The PDK used here is ASAP7 with modified .lib files: the timing, capacitance and power values were changed, while the .lef, .gds and wire RC files are unchanged. All results below are for the modified .lib, and differ from what the original PDK gives.

**src/rtl/dyn_phase_shift_ctrl.sv**
```systemverilog
// Dynamic phase-shift controller: single-step PSEN/PSINCDEC requests, wrapped 0..359 degree accumulator, fixed-latency PSDONE.
// Optional macro DPS_OVERRUN_EN adds a sticky ps_overrun flag for dropped requests.
module dyn_phase_shift_ctrl #(
   parameter int STEP_DEG   = 1,
   parameter int PSDONE_LAT = 12,
   parameter int INIT_SHIFT = 0
) (
   input  logic               clk,
   input  logic               RST_N,
   input  logic               PWRDWN,
   input  logic               LOCKED,
   input  logic               PSEN,
   input  logic               PSINCDEC,
   output logic               PSDONE,
   output logic               busy,
   output logic signed [31:0] shift
`ifdef DPS_OVERRUN_EN
   ,
   output logic               ps_overrun
`endif
);

   typedef enum logic [1:0] {
      IDLE = 2'd0,
      BUSY = 2'd1,
      DONE = 2'd2
   } state_t;

   state_t             state_r;
   logic [7:0]         count_r;
   logic signed [31:0] shift_r;
   logic               psdone_r;
   logic               busy_r;
   logic               locked_s;
   logic               accept_s;
   logic signed [31:0] next_shift_s;

   function automatic logic signed [31:0] wrap_step(input logic signed [31:0] cur, input logic inc);
      logic signed [31:0] nxt;
      if (inc) begin
         nxt = cur + 32'(STEP_DEG);
         if (nxt >= 32'sd360) nxt = nxt - 32'sd360;
      end else begin
         nxt = cur - 32'(STEP_DEG);
         if (nxt < 32'sd0) nxt = nxt + 32'sd360;
      end
      return nxt;
   endfunction

   // Request qualification and next accumulator value; an X on LOCKED is not a lock.
   always_comb begin
      locked_s     = (LOCKED === 1'b1);
      next_shift_s = wrap_step(shift_r, PSINCDEC);
      if (PSEN && locked_s && !PWRDWN && (state_r == IDLE)) begin
         accept_s = 1'b1;
      end else begin
         accept_s = 1'b0;
      end
   end

   // Handshake FSM: accept, count down the latency, pulse PSDONE, return to idle.
   always_ff @(posedge clk or negedge RST_N) begin
      if (!RST_N) begin
         state_r  <= IDLE;
         count_r  <= 8'd0;
         shift_r  <= 32'(INIT_SHIFT);
         psdone_r <= 1'b0;
         busy_r   <= 1'b0;
      end else if (PWRDWN) begin
         state_r  <= IDLE;
         count_r  <= 8'd0;
         psdone_r <= 1'b0;
         busy_r   <= 1'b0;
      end else begin
         case (state_r)
            IDLE: begin
               psdone_r <= 1'b0;
               if (accept_s) begin
                  shift_r <= next_shift_s;
                  busy_r  <= 1'b1;
                  count_r <= 8'(PSDONE_LAT - 1);
                  state_r <= BUSY;
               end
            end
            BUSY: begin
               if (count_r == 8'd0) begin
                  psdone_r <= 1'b1;
                  state_r  <= DONE;
               end else begin
                  count_r <= count_r - 8'd1;
               end
            end
            DONE: begin
               psdone_r <= 1'b0;
               busy_r   <= 1'b0;
               state_r  <= IDLE;
            end
            default: begin
               psdone_r <= 1'b0;
               busy_r   <= 1'b0;
               count_r  <= 8'd0;
               state_r  <= IDLE;
            end
         endcase
      end
   end

   assign PSDONE = psdone_r;
   assign busy   = busy_r;
   assign shift  = shift_r;

`ifdef DPS_OVERRUN_EN
   logic overrun_r;

   // Sticky flag for requests dropped while busy or unlocked; power-down drops are exempt.
   always_ff @(posedge clk or negedge RST_N) begin
      if (!RST_N) begin
         overrun_r <= 1'b0;
      end else if (PSEN && !PWRDWN && !accept_s) begin
         overrun_r <= 1'b1;
      end else begin
         overrun_r <= overrun_r;
      end
   end

   assign ps_overrun = overrun_r;
`endif

endmodule

```
**config.mk**
```make
export PLATFORM = asap7
export DESIGN_NAME = dyn_phase_shift_ctrl
export DESIGN_NICKNAME = d
export VERILOG_FILES = /design/src/rtl/dyn_phase_shift_ctrl.sv
export SDC_FILE = /design/constraint.sdc
export NUM_CORES = 1
export LEC_CHECK = 0
export BC_NLDM_LIB_FILES = /design/modified/asap7sc7p5t_AO_RVT_FF_nldm_211120.lib /design/modified/asap7sc7p5t_INVBUF_RVT_FF_nldm_220122.lib /design/modified/asap7sc7p5t_OA_RVT_FF_nldm_211120.lib /design/modified/asap7sc7p5t_SIMPLE_RVT_FF_nldm_211120.lib /design/modified/asap7sc7p5t_SEQ_RVT_FF_nldm_220123.lib
export BUFFER_PORTS_ARGS = -buffer_cell BUFx2_ASAP7_75t_R
export CAP_MARGIN = 20
export CORE_MARGIN = 1
export CORE_UTILIZATION = 29
export CORNER = BC
export DETAILED_ROUTE_END_ITERATION = 7
export GPL_TIMING_DRIVEN = 1
export PLACE_DENSITY = 0.42
export REMOVE_ABC_BUFFERS = 1
export SLEW_MARGIN = 20
export SYNTH_ARGS = -nofsm -noshare
export SYNTH_HDL_FRONTEND = slang
export SYNTH_SLANG_ARGS = --single-unit
export TNS_END_PERCENT = 50
```
**constraint.sdc**
```tcl
# times in ps, capacitances in fF
create_clock -name clk -period 390 [get_ports clk]
set_input_delay 78 -clock clk [delete_from_list [all_inputs] [get_ports clk]]
set_output_delay 78 -clock clk [all_outputs]
set_load 5 [all_outputs]
```
**asap7_excerpts/config.mk**
```make
# Some lines of asap7/config.mk
# The design's config.mk overrides what is set with ?=.
export DONT_USE_CELLS          = *x1p*_ASAP7* *xp*_ASAP7*
export DONT_USE_CELLS          += SDF* ICG*
export IO_PLACER_H             ?= M4
export IO_PLACER_V             ?= M5
export PLACE_DENSITY ?= 0.60
export MIN_ROUTING_LAYER       ?= M2
export MIN_CLK_ROUTING_LAYER   ?= M4
export MAX_ROUTING_LAYER       ?= M7
```
**asap7_excerpts/tech.lef**
```lef
# Some lines of asap7/lef/asap7_tech_1x_201209.lef
LAYER M2
  TYPE ROUTING ;
  DIRECTION HORIZONTAL ;
  WIDTH 0.018 ;
  PITCH 0.045 0.036 ;
END M2
LAYER M3
  TYPE ROUTING ;
  DIRECTION VERTICAL ;
  PITCH 0.036 ;
  WIDTH 0.018 ;
END M3
LAYER M4
  TYPE ROUTING ;
  DIRECTION HORIZONTAL ;
  PITCH 0.048 ;
  WIDTH 0.024 ;
END M4
LAYER M5
  TYPE ROUTING ;
  DIRECTION VERTICAL ;
  PITCH 0.048 ;
  WIDTH 0.024 ;
END M5
LAYER M6
  TYPE ROUTING ;
  DIRECTION HORIZONTAL ;
  PITCH 0.064 ;
  WIDTH 0.032 ;
END M6
LAYER M7
  TYPE ROUTING ;
  DIRECTION VERTICAL ;
  PITCH 0.064 ;
  WIDTH 0.032 ;
  TYPE ROUTING ;
  DIRECTION VERTICAL ;
END M7
# Some lines of asap7/lef/asap7sc7p5t_28_R_1x_220121a.lef
SITE asap7sc7p5t
  CLASS CORE ;
  SIZE 0.054 BY 0.270 ;
END asap7sc7p5t
```
**asap7_excerpts/setRC.tcl**
```tcl
# Some lines of asap7/setRC.tcl
# Resistance in kohm and capacitance in fF, per um of wire. Final timing uses extracted values instead.
set_layer_rc -layer M2 -resistance 4.62311E-02 -capacitance 1.84542E-01
set_layer_rc -layer M3 -resistance 3.63251E-02 -capacitance 1.53955E-01
set_layer_rc -layer M4 -resistance 2.03083E-02 -capacitance 1.89434E-01
set_layer_rc -layer M5 -resistance 1.93005E-02 -capacitance 1.71593E-01
set_layer_rc -layer M6 -resistance 1.18619E-02 -capacitance 1.76146E-01
set_layer_rc -layer M7 -resistance 1.25311E-02 -capacitance 1.47030E-01
set_wire_rc -signal -resistance 3.23151E-02 -capacitance 1.73323E-01
set_wire_rc -clock -resistance 5.13971E-02 -capacitance 1.44549E-01
```
**asap7_excerpts/modified/cells.lib**
```liberty
/* modified .lib (not the original values) */
/* Excerpt of the modified library that the flow read. Cells: for some kinds of gate, the type with
   the most total area after synthesis of the first run. It also covers part of the worst setup path
   after layout of the first run. Delay tables are given for some arcs of that path, cut to the rows
   and columns near its slews and loads. The other tables are samples, cut to their first index
   points. Units and nominal conditions, the same in each file, are given once. Other cells,
   attributes and tables are omitted. */
/* /design/modified/asap7sc7p5t_AO_RVT_FF_nldm_211120.lib (modified) */
library (asap7sc7p5t_AO_RVT_FF_nldm_211120) {
  delay_model : table_lookup;
  capacitive_load_unit (1,ff);
  leakage_power_unit : "1pW";
  time_unit : "1ps";
  voltage_unit : "1V";
  nom_voltage : 0.77;
  lu_table_template (delay_template_7x7_x1) {
    variable_1 : input_net_transition;
    variable_2 : total_output_net_capacitance;
  }
  cell (AO21x1_ASAP7_75t_R) {
    area : 0.08748;
    leakage_power () {
      value : 41.8277;
    }
    pin (Y) {
      direction : output;
      function : "(A1 * A2) + (B)";
    }
    pin (A1) {
      direction : input;
      capacitance : 0.533207;
    }
    pin (A2) {
      direction : input;
      capacitance : 0.545389;
    }
    pin (B) {
      direction : input;
      capacitance : 0.545638;
    }
  }
  cell (AO31x2_ASAP7_75t_R) {
    area : 0.23328;
    pin (Y) {
      direction : output;
      function : "(A1 * A2 * A3) + (B)";
      timing () {
        related_pin : "A2";
        timing_sense : positive_unate;
        timing_type : combinational;
        cell_rise (delay_template_7x7_x1) {
          index_1 ("5, 10");
          index_2 ("1.44, 2.88, 5.76");
          values ( \
            "10.0924, 11.7265, 14.5316", \
            "10.7237, 12.3576, 15.1626" \
          );
        }
      }
    }
    pin (A1) {
      direction : input;
      capacitance : 1.06348;
    }
    pin (A2) {
      direction : input;
      capacitance : 0.995596;
    }
    pin (A3) {
      direction : input;
      capacitance : 0.986936;
    }
    pin (B) {
      direction : input;
      capacitance : 0.856535;
    }
  }
}
/* /design/modified/asap7sc7p5t_INVBUF_RVT_FF_nldm_220122.lib (modified) */
library (asap7sc7p5t_INVBUF_RVT_FF_nldm_211120) {
  lu_table_template (delay_template_7x7_x1) {
    variable_1 : input_net_transition;
    variable_2 : total_output_net_capacitance;
  }
  cell (BUFx2_ASAP7_75t_R) {
    area : 0.0729;
    leakage_power () {
      value : 54.7965;
    }
    pin (Y) {
      direction : output;
      function : "A";
    }
    pin (A) {
      direction : input;
      capacitance : 0.484715;
    }
  }
  cell (BUFx3_ASAP7_75t_R) {
    area : 0.08748;
    pin (Y) {
      direction : output;
      function : "A";
      timing () {
        related_pin : "A";
        timing_sense : positive_unate;
        timing_type : combinational;
        cell_rise (delay_template_7x7_x1) {
          index_1 ("20, 40, 80, 160");
          index_2 ("5.76, 11.52, 23.04");
          values ( \
            "21.6181, 27.198, 38.1027", \
            "25.5041, 31.1819, 42.0382", \
            "30.601, 36.3004, 47.2219", \
            "37.1598, 42.8459, 53.6937" \
          );
        }
      }
    }
    pin (A) {
      direction : input;
      capacitance : 0.582551;
    }
  }
  cell (INVx1_ASAP7_75t_R) {
    area : 0.04374;
    leakage_power () {
      value : 16.6343;
    }
    pin (Y) {
      direction : output;
      function : "!A";
      timing () {
        related_pin : "A";
        timing_sense : negative_unate;
        timing_type : combinational;
        cell_rise (delay_template_7x7_x1) {
          index_1 ("5, 10");
          index_2 ("0.72, 1.44");
          values ( \
            "3.34624, 4.6186", \
            "4.2985, 5.70207" \
          );
        }
      }
    }
    pin (A) {
      direction : input;
      capacitance : 0.711065;
    }
  }
}
/* /design/modified/asap7sc7p5t_OA_RVT_FF_nldm_211120.lib (modified) */
library (asap7sc7p5t_OA_RVT_FF_nldm_211120) {
  lu_table_template (delay_template_7x7_x1) {
    variable_1 : input_net_transition;
    variable_2 : total_output_net_capacitance;
  }
  cell (OA21x2_ASAP7_75t_R) {
    area : 0.10206;
    leakage_power () {
      value : 111.289;
    }
    pin (Y) {
      direction : output;
      function : "(A1 * B) + (A2 * B)";
      timing () {
        related_pin : "A1";
        timing_sense : positive_unate;
        timing_type : combinational;
        cell_rise (delay_template_7x7_x1) {
          index_1 ("5, 10");
          index_2 ("1.44, 2.88");
          values ( \
            "13.0975, 15.2166", \
            "14.3213, 16.441" \
          );
        }
      }
    }
    pin (A1) {
      direction : input;
      capacitance : 0.680193;
    }
    pin (A2) {
      direction : input;
      capacitance : 0.713339;
    }
    pin (B) {
      direction : input;
      capacitance : 0.699953;
    }
  }
}
/* /design/modified/asap7sc7p5t_SIMPLE_RVT_FF_nldm_211120.lib (modified) */
library (asap7sc7p5t_SIMPLE_RVT_FF_nldm_250407) {
  lu_table_template (delay_template_7x7) {
    variable_1 : input_net_transition;
    variable_2 : total_output_net_capacitance;
  }
  power_lut_template (power_template_7x7) {
    variable_1 : input_transition_time;
    variable_2 : total_output_net_capacitance;
  }
  cell (AND3x1_ASAP7_75t_R) {
    area : 0.08748;
    cell_leakage_power : 34.8204;
    leakage_power () {
      value : 34.8204;
    }
    pin (Y) {
      direction : output;
      function : "(A * B * C)";
      timing () {
        related_pin : "A";
        timing_sense : positive_unate;
        timing_type : combinational;
        cell_rise (delay_template_7x7) {
          index_1 ("5, 10");
          index_2 ("0.72, 1.44");
          values ( \
            "14.7516, 17.1492", \
            "15.9277, 18.3119" \
          );
        }
      }
      internal_power () {
        related_pin : "C";
        rise_power (power_template_7x7) {
          index_1 ("5, 10");
          index_2 ("0.72, 1.44, 2.88");
          values ( \
            "0.362125, 0.371959, 0.383826", \
            "0.351447, 0.361175, 0.373079" \
          );
        }
      }
    }
    pin (A) {
      direction : input;
      capacitance : 0.659855;
    }
    pin (B) {
      direction : input;
      capacitance : 0.618571;
    }
    pin (C) {
      direction : input;
      capacitance : 0.651871;
    }
  }
  cell (NAND2x1_ASAP7_75t_R) {
    area : 0.08748;
    cell_leakage_power : 39.4323;
    leakage_power () {
      value : 39.4323;
    }
    pin (Y) {
      direction : output;
      function : "(!A) + (!B)";
      timing () {
        related_pin : "A";
        timing_sense : negative_unate;
        timing_type : combinational;
        cell_rise (delay_template_7x7) {
          index_1 ("5, 10, 20");
          index_2 ("0.72, 1.44");
          values ( \
            "6.51415, 8.19605", \
            "7.89094, 9.58289", \
            "10.3272, 12.3404" \
          );
        }
      }
    }
    pin (A) {
      direction : input;
      capacitance : 1.07898;
    }
    pin (B) {
      direction : input;
      capacitance : 1.08055;
    }
  }
  cell (NOR2x1_ASAP7_75t_R) {
    area : 0.08748;
    cell_leakage_power : 23.3952;
    leakage_power () {
      value : 23.3952;
    }
    pin (Y) {
      direction : output;
      function : "(!A * !B)";
      timing () {
        related_pin : "A";
        timing_sense : negative_unate;
        timing_type : combinational;
        cell_rise (delay_template_7x7) {
          index_1 ("5, 10, 20");
          index_2 ("0.72, 1.44, 2.88");
          values ( \
            "5.76612, 7.3715, 10.5114", \
            "6.80184, 8.45846, 11.6141", \
            "8.13618, 10.1113, 13.6177" \
          );
        }
      }
    }
    pin (A) {
      direction : input;
      capacitance : 0.81708;
    }
    pin (B) {
      direction : input;
      capacitance : 0.828143;
    }
  }
  cell (OR3x1_ASAP7_75t_R) {
    area : 0.08748;
    cell_leakage_power : 54.605;
    leakage_power () {
      value : 54.605;
    }
    pin (Y) {
      direction : output;
      function : "(A) + (B) + (C)";
    }
    pin (A) {
      direction : input;
      capacitance : 0.496808;
    }
    pin (B) {
      direction : input;
      capacitance : 0.466022;
    }
    pin (C) {
      direction : input;
      capacitance : 0.491164;
    }
  }
  cell (OR4x1_ASAP7_75t_R) {
    area : 0.10206;
    pin (Y) {
      direction : output;
      function : "(A) + (B) + (C) + (D)";
      timing () {
        related_pin : "C";
        timing_sense : positive_unate;
        timing_type : combinational;
        cell_fall (delay_template_7x7) {
          index_1 ("20, 40, 80, 160");
          index_2 ("2.88, 5.76");
          values ( \
            "29.2549, 35.8327", \
            "31.8632, 38.5109", \
            "35.9113, 42.696", \
            "43.0232, 50.0044" \
          );
        }
      }
    }
    pin (A) {
      direction : input;
      capacitance : 0.499267;
    }
    pin (B) {
      direction : input;
      capacitance : 0.46637;
    }
    pin (C) {
      direction : input;
      capacitance : 0.465374;
    }
    pin (D) {
      direction : input;
      capacitance : 0.479137;
    }
  }
  cell (TIEHIx1_ASAP7_75t_R) {
    area : 0.04374;
    cell_leakage_power : 0.389181;
    leakage_power () {
      value : 0.389181;
    }
    pin (H) {
      direction : output;
      function : "1";
    }
  }
  cell (XNOR2x2_ASAP7_75t_R) {
    area : 0.16038;
    cell_leakage_power : 83.3571;
    leakage_power () {
      value : 83.3571;
    }
    pin (Y) {
      direction : output;
      function : "(A * B) + (!A * !B)";
      timing () {
        related_pin : "B";
        timing_sense : non_unate;
        timing_type : combinational;
        cell_rise (delay_template_7x7) {
          index_1 ("5, 10");
          index_2 ("1.44, 2.88");
          values ( \
            "19.8748, 22.1024", \
            "21.313, 23.5338" \
          );
        }
      }
      internal_power () {
        related_pin : "B";
        rise_power (power_template_7x7) {
          index_1 ("5, 10, 20");
          index_2 ("1.44, 2.88");
          values ( \
            "1.38376, 1.4056", \
            "1.37054, 1.39107", \
            "1.36253, 1.38347" \
          );
        }
      }
    }
    pin (A) {
      direction : input;
      capacitance : 0.887437;
    }
    pin (B) {
      direction : input;
      capacitance : 0.831759;
    }
  }
}
/* /design/modified/asap7sc7p5t_SEQ_RVT_FF_nldm_220123.lib (modified) */
library (asap7sc7p5t_SEQ_RVT_FF_nldm_220123) {
  lu_table_template (delay_template_7x7) {
    variable_1 : input_net_transition;
    variable_2 : total_output_net_capacitance;
  }
  power_lut_template (passive_power_template_7x1) {
    variable_1 : input_transition_time;
  }
  cell (DFFASRHQNx1_ASAP7_75t_R) {
    area : 0.37908;
    leakage_power () {
      value : 127.75;
    }
    pin (QN) {
      direction : output;
      function : "IQN";
      timing () {
        related_pin : "CLK";
        timing_sense : non_unate;
        timing_type : rising_edge;
        cell_fall (delay_template_7x7) {
          index_1 ("20, 40");
          index_2 ("2.88, 5.76");
          values ( \
            "52.6321, 62.5519", \
            "56.8938, 66.8217" \
          );
        }
      }
    }
    pin (CLK) {
      direction : input;
      capacitance : 0.488057;
      internal_power () {
        when : "(!D * !RESETN * !SETN * !QN)";
        rise_power (passive_power_template_7x1) {
          index_1 ("5, 10, 20");
          values ( \
            "0.337845, 0.332957, 0.328222" \
          );
        }
      }
    }
    pin (D) {
      direction : input;
      capacitance : 0.604726;
    }
    pin (RESETN) {
      direction : input;
      capacitance : 0.778822;
    }
    pin (SETN) {
      direction : input;
      capacitance : 1.12953;
    }
    ff (IQN,IQNN) {
      clear : "!SETN";
      clocked_on : "CLK";
      next_state : "!D";
      preset : "!RESETN";
    }
  }
}
```
(results with the modified .lib)
The excerpt's cells in the synthesized netlist of the first run --
Cells by type:
- DFFASRHQNx1 | count 44, area of all instances 16.680 um^2
- XNOR2x2 | count 56, area of all instances 8.981 um^2
- AND3x1 | count 46, area of all instances 4.024 um^2
- NAND2x1 | count 43, area of all instances 3.762 um^2
- AO21x1 | count 42, area of all instances 3.674 um^2
- OR3x1 | count 38, area of all instances 3.324 um^2
- BUFx2 | count 41, area of all instances 2.989 um^2
- NOR2x1 | count 31, area of all instances 2.712 um^2
- OA21x2 | count 24, area of all instances 2.449 um^2
- OR4x1 | count 23, area of all instances 2.347 um^2
- INVx1 | count 49, area of all instances 2.143 um^2
- AO31x2 | count 4, area of all instances 0.933 um^2
- BUFx3 | count 10, area of all instances 0.875 um^2
- TIEHIx1 | count 1, area of all instances 0.044 um^2
- other types (30) | count 225, area of all instances 28.329 um^2
- total | count 677, area of all instances 83.266 um^2

Slew, load and delay along the final worst setup path of the first run --
With extracted wires. A load is pins plus wire; the timer also models wire resistance, so a delay can differ from the table's value at that load.
Launch: path kind reg-to-reg, launch clock arrival 48.2 ps
Arcs:
- DFFASRHQNx1 | timing arc CLK->QN, transitions rise->fall, input wire delay 0.0 ps, input slew 22.7 ps, fanout 7, output load 5.10 fF, cell delay 60.5 ps
- OR4x1 | timing arc B->Y, transitions fall->fall, input wire delay 0.7 ps, input slew 40.8 ps, fanout 9, output load 8.15 fF, cell delay 42.5 ps
- OR3x1 | timing arc A->Y, transitions fall->fall, input wire delay 1.8 ps, input slew 41.6 ps, fanout 9, output load 8.70 fF, cell delay 39.1 ps
- OR4x1 | timing arc C->Y, transitions fall->fall, input wire delay 1.9 ps, input slew 42.6 ps, fanout 5, output load 4.23 fF, cell delay 34.9 ps
- OR3x2 | timing arc B->Y, transitions fall->fall, input wire delay 0.7 ps, input slew 24.6 ps, fanout 5, output load 4.25 fF, cell delay 27.5 ps
- AOI211x1 | timing arc A1->Y, transitions fall->rise, input wire delay 0.2 ps, input slew 15.7 ps, fanout 5, output load 4.98 fF, cell delay 17.6 ps
- AO32x1 | timing arc A2->Y, transitions rise->rise, input wire delay 0.6 ps, input slew 33.3 ps, fanout 12, output load 10.98 fF, cell delay 31.5 ps
- BUFx3 | timing arc A->Y, transitions rise->rise, input wire delay 2.5 ps, input slew 47.2 ps, fanout 16, output load 15.32 fF, cell delay 33.9 ps
- OR2x2 | timing arc A->Y, transitions rise->rise, input wire delay 2.8 ps, input slew 39.9 ps, fanout 1, output load 1.05 fF, cell delay 18.5 ps
- AO31x2 | timing arc A2->Y, transitions rise->rise, input wire delay 0.1 ps, input slew 6.3 ps, fanout 1, output load 0.95 fF, cell delay 9.7 ps
- XNOR2x2 | timing arc B->Y, transitions rise->rise, input wire delay 0.1 ps, input slew 5.3 ps, fanout 1, output load 0.63 fF, cell delay 18.7 ps
At the end point: arrival 394.1 ps, required time 428.0 ps, slack 34.0 ps

(results with the modified .lib)
==> metrics.txt, run 1 <==
Slew HR=48.6%; hold_buf cts=0; Commonest cells post-synth=XNOR2x2, INVx1, AND3x1, DFFASRHQNx1, NAND2x1; DR DRC count=0; CP Data Arrival Time=394 ps; PwrDens=13,400 mW/mm^2; die area=359 um^2; Final GP Congestion=0.638; Slew Limit Fails=0; H-tree lvl count=2; worst-margin pin slew=164 ps; fin crit period=356 ps; Startpoint Class=flop; Longest Clk Path Bufs=2; post-layout instance count excluding filler cells=850; max incr delay on CP=60 ps; period utilisation layout=91.3%; DR iter-0 viols=132; synthesized area per cell=0.123 um^2; Area growth, synth to finish=7.32%; CTS Root Cell=BUFx4; reg2reg setup slack=34 ps; Synth Flop Type=DFFASRHQNx1; worst clock skew=4.48 ps; via count of the first global-routing pass=6,199; RSZ-0062 raised after global routing=no; post-DP HPWL=1880 um; setup TNS after final layout=0 ps; CP most frequent cell=OR4x1; Ant. Diodes=0; floorplan core area=283 um^2; critical path class=flop to flop; drt wl/cell=2.90 um; Hold Vio Cnt, Final=0; post-synth top area cell=DFFASRHQNx1; Critical Path RT=428 ps; Cells after DPL=842; First-pass DRT Iterations=4; global-route wire length before repair=3640 um; count leader, synth=XNOR2x2; via count=6,751; #FFs+latches synth=44; Netlist cell types=44; crit-path cells=OR4x1 -> OR3x1 -> OR4x1 -> OR3x2 -> AOI211x1 -> AO32x1 -> BUFx3 -> OR2x2 -> AO31x2 -> XNOR2x2; die width=18.9 um; Post-CTS Setup Inserts=0; HP Class=flop to flop; synthesized instance count=677; Post-DRT Antenna Nets=0; Synth area leaders=DFFASRHQNx1, XNOR2x2, AND3x1; maximum capacitance violations=0; Die H=18.9 um; Worst-Skew Late Latency=50 ps; crit path capture=shift[4]; Critical R2R Capture=shift[4]; synthesized area=83.3 um^2; final setup fails=0; IO Pins=40; cell depth of the worst flop-to-flop path=10; drt total wl=2460 um; hold path start=PSDONE; vias per cell=7.94; LEAKAGE=32.8 nW; share of cells above drive strength 1=32.5%; share of the synthesized area in the top cell type=20.0%; Yosys warning total=1; fraction of registers with async set/reset=100%; worst flop-to-flop path startpoint=shift[1]; CP Max Fanout=16; CP max-delay cell=DFFASRHQNx1; CTS tree=built; Max Fclk=2.81 GHz; final net count=731; cts repair resizes=0; critical path capture point type=flop; Critical Path Start=shift[1]; VDD IR max=0.00251 V; clock slew at reported path FFs=23 ps; GRT Total Usage=8.22%; clock sinks=44; status=finished, final reports clean; Starting Density=29.4%; total CTS buffers=5; register area share after synthesis=20.0%; number of port buffers=39; Std-Cell Rows=62; largest net degree at the start of global routing=45; total global routing overflow=0
final cells by class:
cell class	count	area (um^2)
Clock buffer	6	0.948
Clock inverter	2	0.175
Fill cell	1386	194
Inverter	49	2.14
Multi-Input combinational cell	524	59.5
Sequential cell	44	16.7
Tap cell	124	3.62
Tie cell	44	1.92
Timing Repair Buffer	57	4.42
routing by layer:
| metal | part of all wire, % | global-route usage, % | routed length, um | vias up |
|---|---|---|---|---|
| M2 | 43 | 19.3 | 1060 | 3905 |
| M6 | 0 | 0 | 0 | 0 |
| M5 | 2.2 | 1.66 | 53 | 0 |
| M3 | 50 | 17.3 | 1220 | 321 |
| M7 | 0 | 0 | 0 | - |
| M4 | 5.0 | 1.45 | 124 | 43 |
| M1 | - | - | - | 2482 |
report_power, final:
group / internal, W / total, W / switching (W)
clock network: 0.0000618 / 0.000131 / 0.0000689
logic: 0.000376 / 0.000781 / 0.000405
registers: 0.000206 / 0.000290 / 0.0000834
total: 0.000644 / 0.00120 / 0.000557
critical path: cells and delay by family, from the launching register on:
| kind | cells | cell delay, ps |
|---|---|---|
| and+or+nand+nor | 5 | 163 |
| AOI/OAI and AO/OA | 3 | 59 |
| DFF | 1 | 60 |
| buffers and inverters | 1 | 34 |
| xor gates and xnor gates | 1 | 19 |
registers in the layout, summed over array words and instances, names as in the netlist:
name     cells
PSDONE       1
busy         1
count_r      8
shift       32
state_r      2
how the worst min path moves through the flow:
stage / endpoint / slack, ps / cells after the start
final: PSDONE / 37 / 1
after global routing: count_r[6] / 40 / 1
after CTS: PSDONE / 38 / 1
after detailed placement: PSDONE / 38 / 1
after global placement: PSDONE / 38 / 1
after floorplan: PSDONE / 35 / 1
logic make-up after synthesis:
kind of cell / synth area share (%)
compound gates: 22.9
xor+xnor: 12.0
buf+inv: 8.51
flops: 20.0
other cells: 0.0525
simple gates: 36.5
placed cells by master, fill, tap and decap left out, types with 13 or more instances in the layout:
cell	instances
NOR2x1	31
AO21x1	42
OR4x1	23
OAI21x1	13
TIEHIx1	44
OR2x2	22
AND4x1	27
OA21x2	24
NAND2x1	43
INVx1	49
BUFx3	18
AND3x1	46
XNOR2x2	56
DFFASRHQNx1	44
AOI21x1	14
NOR3x1	14
BUFx2	39
AND2x2	30
OR3x1	38
metrics by stage:
step | util [%] | total power, W | area, um^2 | hold WS (ps) | setup slack, ps
3_3_place_gp | 31.2 | 0.00107 | 88.2 | 38.0 | 44.4
2_1_floorplan | - | 0.000909 | 80.2 | 35.1 | 48.1
5_1_grt | 31.6 | 0.00125 | 89.4 | 39.7 | 25.5
6_report | 31.6 | 0.00120 | 89.4 | 37.5 | 34.0
3_5_place_dp | 31.2 | 0.00108 | 88.2 | 37.7 | 40.2
4_1_cts | 31.6 | 0.00121 | 89.4 | 38.4 | 38.4
Note: power is estimated with default switching activity, not from simulation.
==> run 2, diff against run 1 <==
- PLACE_DENSITY: 0.42 -> default
(results with the modified .lib)
==> metrics.txt, run 2 (synthesis gave the netlist of run 1 again) <==
DR iter-0 viols=200 (+52%); Post-DRT Antenna Nets=0 (unchanged); Hold WS=37.4 ps (-0.00580 ps); CTS tree=built; Flop pwr share=25.6% (+1.5 points); VDD IR max=0.00316 V (+26%); maximum capacitance violations=0 (unchanged); CTS Root Cell=BUFx4; switching part of the total=46.3% (about the same); GRT Total Usage=7.17% (-1.0 points); Final GP Congestion=0.609 (-4.6%); most frequent cells in the layout=XNOR2x2, INVx1, AND3x1, DFFASRHQNx1, TIEHIx1; post-layout instance count excluding filler cells=845 (-0.59%); Power, Total=0.00119 W (-1.1%); total global routing overflow=0 (unchanged); worst clock skew=3.93 ps (-0.555 ps); critical path class=flop to flop; period utilisation layout=90.5% (-0.77 points); PwrDens=13,400 mW/mm^2 (-0.60%); fin crit period=353 ps (-2.99 ps); fillers=1,394 (+0.58%); via count of the first global-routing pass=5,791 (-6.6%); clock slew at reported path FFs=25 ps (+2 ps); Clk pwr share=10.8% (about the same); storage element area=16.7 um^2 (unchanged); RSZ-0062 raised after global routing=no; net switching power=0.000551 W (-1.2%); Slew Limit Fails=0 (unchanged); hold_buf cts=0 (unchanged); CP Max Fanout=16 (unchanged); LEAKAGE=32.5 nW (-0.68%); status=finished, final reports clean; die width=18.9 um (unchanged); die area=359 um^2 (unchanged); number of port buffers=39 (unchanged); largest net degree at the start of global routing=45 (unchanged); combinational power share=63.6% (-1.4 points); First-pass DRT Iterations=4 (unchanged); Starting Density=29.4% (unchanged); Critical Path RT=426 ps (-2 ps); worst-margin pin slew=172 ps (+7.99 ps); final setup fails=0 (unchanged); cts repair resizes=0 (unchanged); Slew HR=46.1% (-2.5 points); total CTS buffers=5 (unchanged); setup TNS after final layout=0 ps (unchanged); CP Data Arrival Time=389 ps (-5 ps); Area growth, synth to finish=6.79%; max reg flops=32 (unchanged); internal power=0.000638 W (-1.0%); Cells after DPL=837 (-0.59%); HP Class=flop to flop; drt total wl=2190 um (-11%); clock sinks=44 (unchanged); Hold Vio Cnt, Final=0 (unchanged); via count=6,850 (+1.5%); global-route wire length before repair=3270 um (-10%); Longest Clk Path Bufs=2 (unchanged); DR DRC count=0 (unchanged); IO Pins=40 (unchanged); final net count=726 (-0.68%); critical path capture point type=flop; Ant. Diodes=0 (unchanged); Max Fclk=2.83 GHz (+0.85%); Die H=18.9 um (unchanged); share of cells above drive strength 1=32.0% (-0.47 points); Std-Cell Rows=62 (unchanged); floorplan core area=283 um^2 (unchanged); commonest non-fill, non-tap cell in the layout=XNOR2x2; Startpoint Class=flop; post-DP HPWL=1650 um (-12%); drt wl/cell=2.59 um (-11%); Worst-Skew Late Latency=48 ps (-2 ps); vias per cell=8.11 (+2.1%); area of the multi-input gates=59.5 um^2 (unchanged); H-tree lvl count=2 (unchanged); Post-CTS Setup Inserts=0 (unchanged)
## run 2: cell types whose count changed in the layout (fill, tap and decap cells not counted)
cell	before	now
BUFx3	18	13
## run 2: final cells by class
class | instances | area share, %
clock buffer | 6 | 1.07
clock inverter | 2 | 0.197
inverter | 49 | 2.41
multi-input combinational | 524 | 66.9
sequential | 44 | 18.8
tap | 124 | 4.07
tie | 44 | 2.16
timing repair buffer | 52 | 4.48
## run 2: metal layers
metal,vias up,routed length [um],global-route usage (%)
M1,2474,-,-
M2,3875,900,18.0
M3,470,1070,14.5
M4,31,199,1.36
M5,0,21,0.871
M6,0,0,0
M7,-,0,0
## run 2: final timing paths
path | to | startpoint | depth (start not counted) | slack (ps)
max | shift[4] | shift[1] | 10 | 37
min | PSDONE | PSDONE | 1 | 37
max reg2reg | shift[4] | shift[1] | 10 | 37
min reg2reg | PSDONE | PSDONE | 1 | 37
max in group asynchronous | shift[4] | RST_N | 1 | 295
min in group asynchronous | count_r[6] | RST_N | 1 | 52
## run 2: critical path: stages (launching register included)
cell and delay (ps):
DFFASRHQNx1 61, OR4x1 39, OR3x1 36, OR4x1 35, OR3x2 28, AOI211x1 18
AO32x1 31, BUFx3 33, OR2x2 19, AO31x2 10, XNOR2x2 19
## run 2: through the flow
stage / utilization, % / cell area (um^2) / setup WS [ps]
2_1_floorplan: - / 80.2 / 48.1
3_3_place_gp: 31.0 / 87.8 / 49.4
3_5_place_dp: 31.0 / 87.8 / 47.3
4_1_cts: 31.4 / 88.9 / 44.0
5_1_grt: 31.4 / 88.9 / 30.3
6_report: 31.4 / 88.9 / 37.0
## run 2: power groups by stage
stage	combinational (W)	clock (W)	sequential [W]
2_1_floorplan	0.000593	0	0.000316
6_report	0.000756	0.000129	0.000304
5_1_grt	0.000784	0.000136	0.000309
3_3_place_gp	0.000753	0	0.000307
3_5_place_dp	0.000753	0	0.000307
4_1_cts	0.000755	0.000132	0.000303
==> run 3, diff against run 2 <==
- PLACE_DENSITY_LB_ADDON: default -> 0.15
- RECOVER_POWER: default -> 100
(results with the modified .lib)
==> metrics.txt, run 3 (synthesis gave the netlist of run 1 again) <==
Die H=18.9 um (unchanged); Std-Cell Rows=62 (unchanged); Longest Clk Path Bufs=2 (unchanged); PwrDens=13,100 mW/mm^2 (-2.0%); RSZ-0062 raised after global routing=no; total CTS buffers=5 (unchanged); VDD IR max=0.00260 V (-18%); share of cells above drive strength 1=32.0% (about the same); DR iter-0 viols=152 (-24%); fillers=1,404 (+0.72%); vias per cell=8.08 (-0.33%); fin crit period=358 ps (+5.13 ps); clock slew at reported path FFs=25 ps (about the same); hold_buf cts=0 (unchanged); die area=359 um^2 (unchanged); post-DP HPWL=1870 um (+13%); Worst-Skew Late Latency=48 ps (about the same); CP Data Arrival Time=395 ps (+5 ps); status=finished, final reports clean; cell depth of the worst flop-to-flop path=11 (+1); drt wl/cell=2.86 um (+11%); final worst slack=31.8 ps (-5.13 ps); Post-DRT Antenna Nets=0 (unchanged); CTS Root Cell=BUFx4; M2 WL=938 um (+4.2%); Critical Path RT=427 ps (about the same); CTS tree=built; post-place setup slack=50.6 ps (+3.20 ps); Hold Vio Cnt, Final=0 (unchanged); cts repair resizes=0 (unchanged); uppermost layer routed=M5; largest net degree at the start of global routing=45 (unchanged); Startpoint Class=flop; max reg flops=32 (unchanged); most frequent cells in the layout=XNOR2x2, BUFx2, INVx1, AND3x1; setup TNS after final layout=0 ps (unchanged); floorplan core area=283 um^2 (unchanged); Starting Density=29.4% (unchanged); Slew Limit Fails=0 (unchanged); total global routing overflow=0 (unchanged); maximum capacitance violations=0 (unchanged); WL M4=173 um (-13%); worst-margin pin slew=171 ps (-1.53 ps); Slew HR=46.6% (+0.48 points); clock sinks=44 (unchanged); global-route wire length before repair=3610 um (+10%); period utilisation layout=91.8% (+1.3 points); hold depth=1 (unchanged); LEAKAGE=32.3 nW (-0.80%); critical path class=flop to flop; Max Fclk=2.79 GHz (-1.4%); Post-CTS Setup Inserts=0 (unchanged); number of port buffers=39 (unchanged); IO Pins=40 (unchanged); drt total wl=2440 um (+11%); die width=18.9 um (unchanged); GRT Total Usage=8.06% (+0.89 points); worst clock skew=3.16 ps (-0.768 ps); Final GP Congestion=0.601 (-1.2%); H-tree lvl count=2 (unchanged); critical path capture point type=flop; via count=6,876 (+0.38%); via count of the first global-routing pass=6,228 (+7.5%); CP Max Fanout=17 (+1); HP Class=flop to flop; DR DRC count=0 (unchanged); Ant. Diodes=0 (unchanged); final setup fails=0 (unchanged); Area growth, synth to finish=6.43%; M3 WL=1260 um (+18%); final net count=732 (+0.83%); First-pass DRT Iterations=4 (unchanged); commonest non-fill, non-tap cell in the layout=XNOR2x2
-- run 3: cell types whose count changed in the layout (fill, tap and decap cells not counted), sizes merged --
cell and change:
BUF +5, INV +1
-- run 3: layer usage --
metal,vias up,track usage [%]
M2,3924,18.0
M3,417,17.5
M7,-,0
M4,50,1.60
M1,2485,-
M5,0,1.84
M6,0,0
-- run 3: critical path: stages, from the launching register on --
cell and delay (ps):
DFFASRHQNx1 63, BUFx2 31, OR4x1 31, OR4x1 23, OR4x1 30, AOI21x1 18
AOI211x1 15, AO32x1 38, BUFx2 38, NOR2x1 14, AND5x1 28, OR4x1 10
-- run 3: path summary, 6_finish.rpt --
check	slack [ps]	from	to
setup / recovery	32	shift[10]	shift[7]
hold / removal	37	PSDONE	PSDONE
setup reg to reg	32	shift[10]	shift[7]
hold reg to reg	37	PSDONE	PSDONE
max in group asynchronous	299	RST_N	shift[8]
min in group asynchronous	57	RST_N	shift[29]
-- run 3: cell type report --
| class | count | area [um^2] | share of cell area, % |
|---|---|---|---|
| clock buffers | 5 | 0.510 | 0.576 |
| clock inverters | 3 | 0.248 | 0.280 |
| inverters | 49 | 2.14 | 2.42 |
| multi-input cells | 524 | 59.2 | 66.8 |
| flip-flops and latches | 44 | 16.7 | 18.8 |
| well taps | 124 | 3.62 | 4.08 |
| tie cells | 44 | 1.92 | 2.17 |
| repair buffers | 58 | 4.30 | 4.85 |
-- run 3: stage by stage --
stage          total power, W  util (%)  std cells  hold slack, ps  area (um^2)
4_1_cts               0.00118      31.5        851            37.3         89.2
5_1_grt               0.00121      31.3        851            39.2         88.6
3_5_place_dp          0.00107      31.3        843            36.4         88.4
3_3_place_gp          0.00107      31.3        843            36.2         88.4
6_report              0.00116      31.3        851            37.0         88.6
2_1_floorplan        0.000909         -        661            35.1         80.2
-- run 3: power by group --
group | total [W] | internal (W) | switching, W
Clock | 0.000101 | 0.0000319 | 0.0000695
Combinational | 0.000759 | 0.000366 | 0.000392
Sequential | 0.000300 | 0.000206 | 0.0000937
Total | 0.00116 | 0.000605 | 0.000556
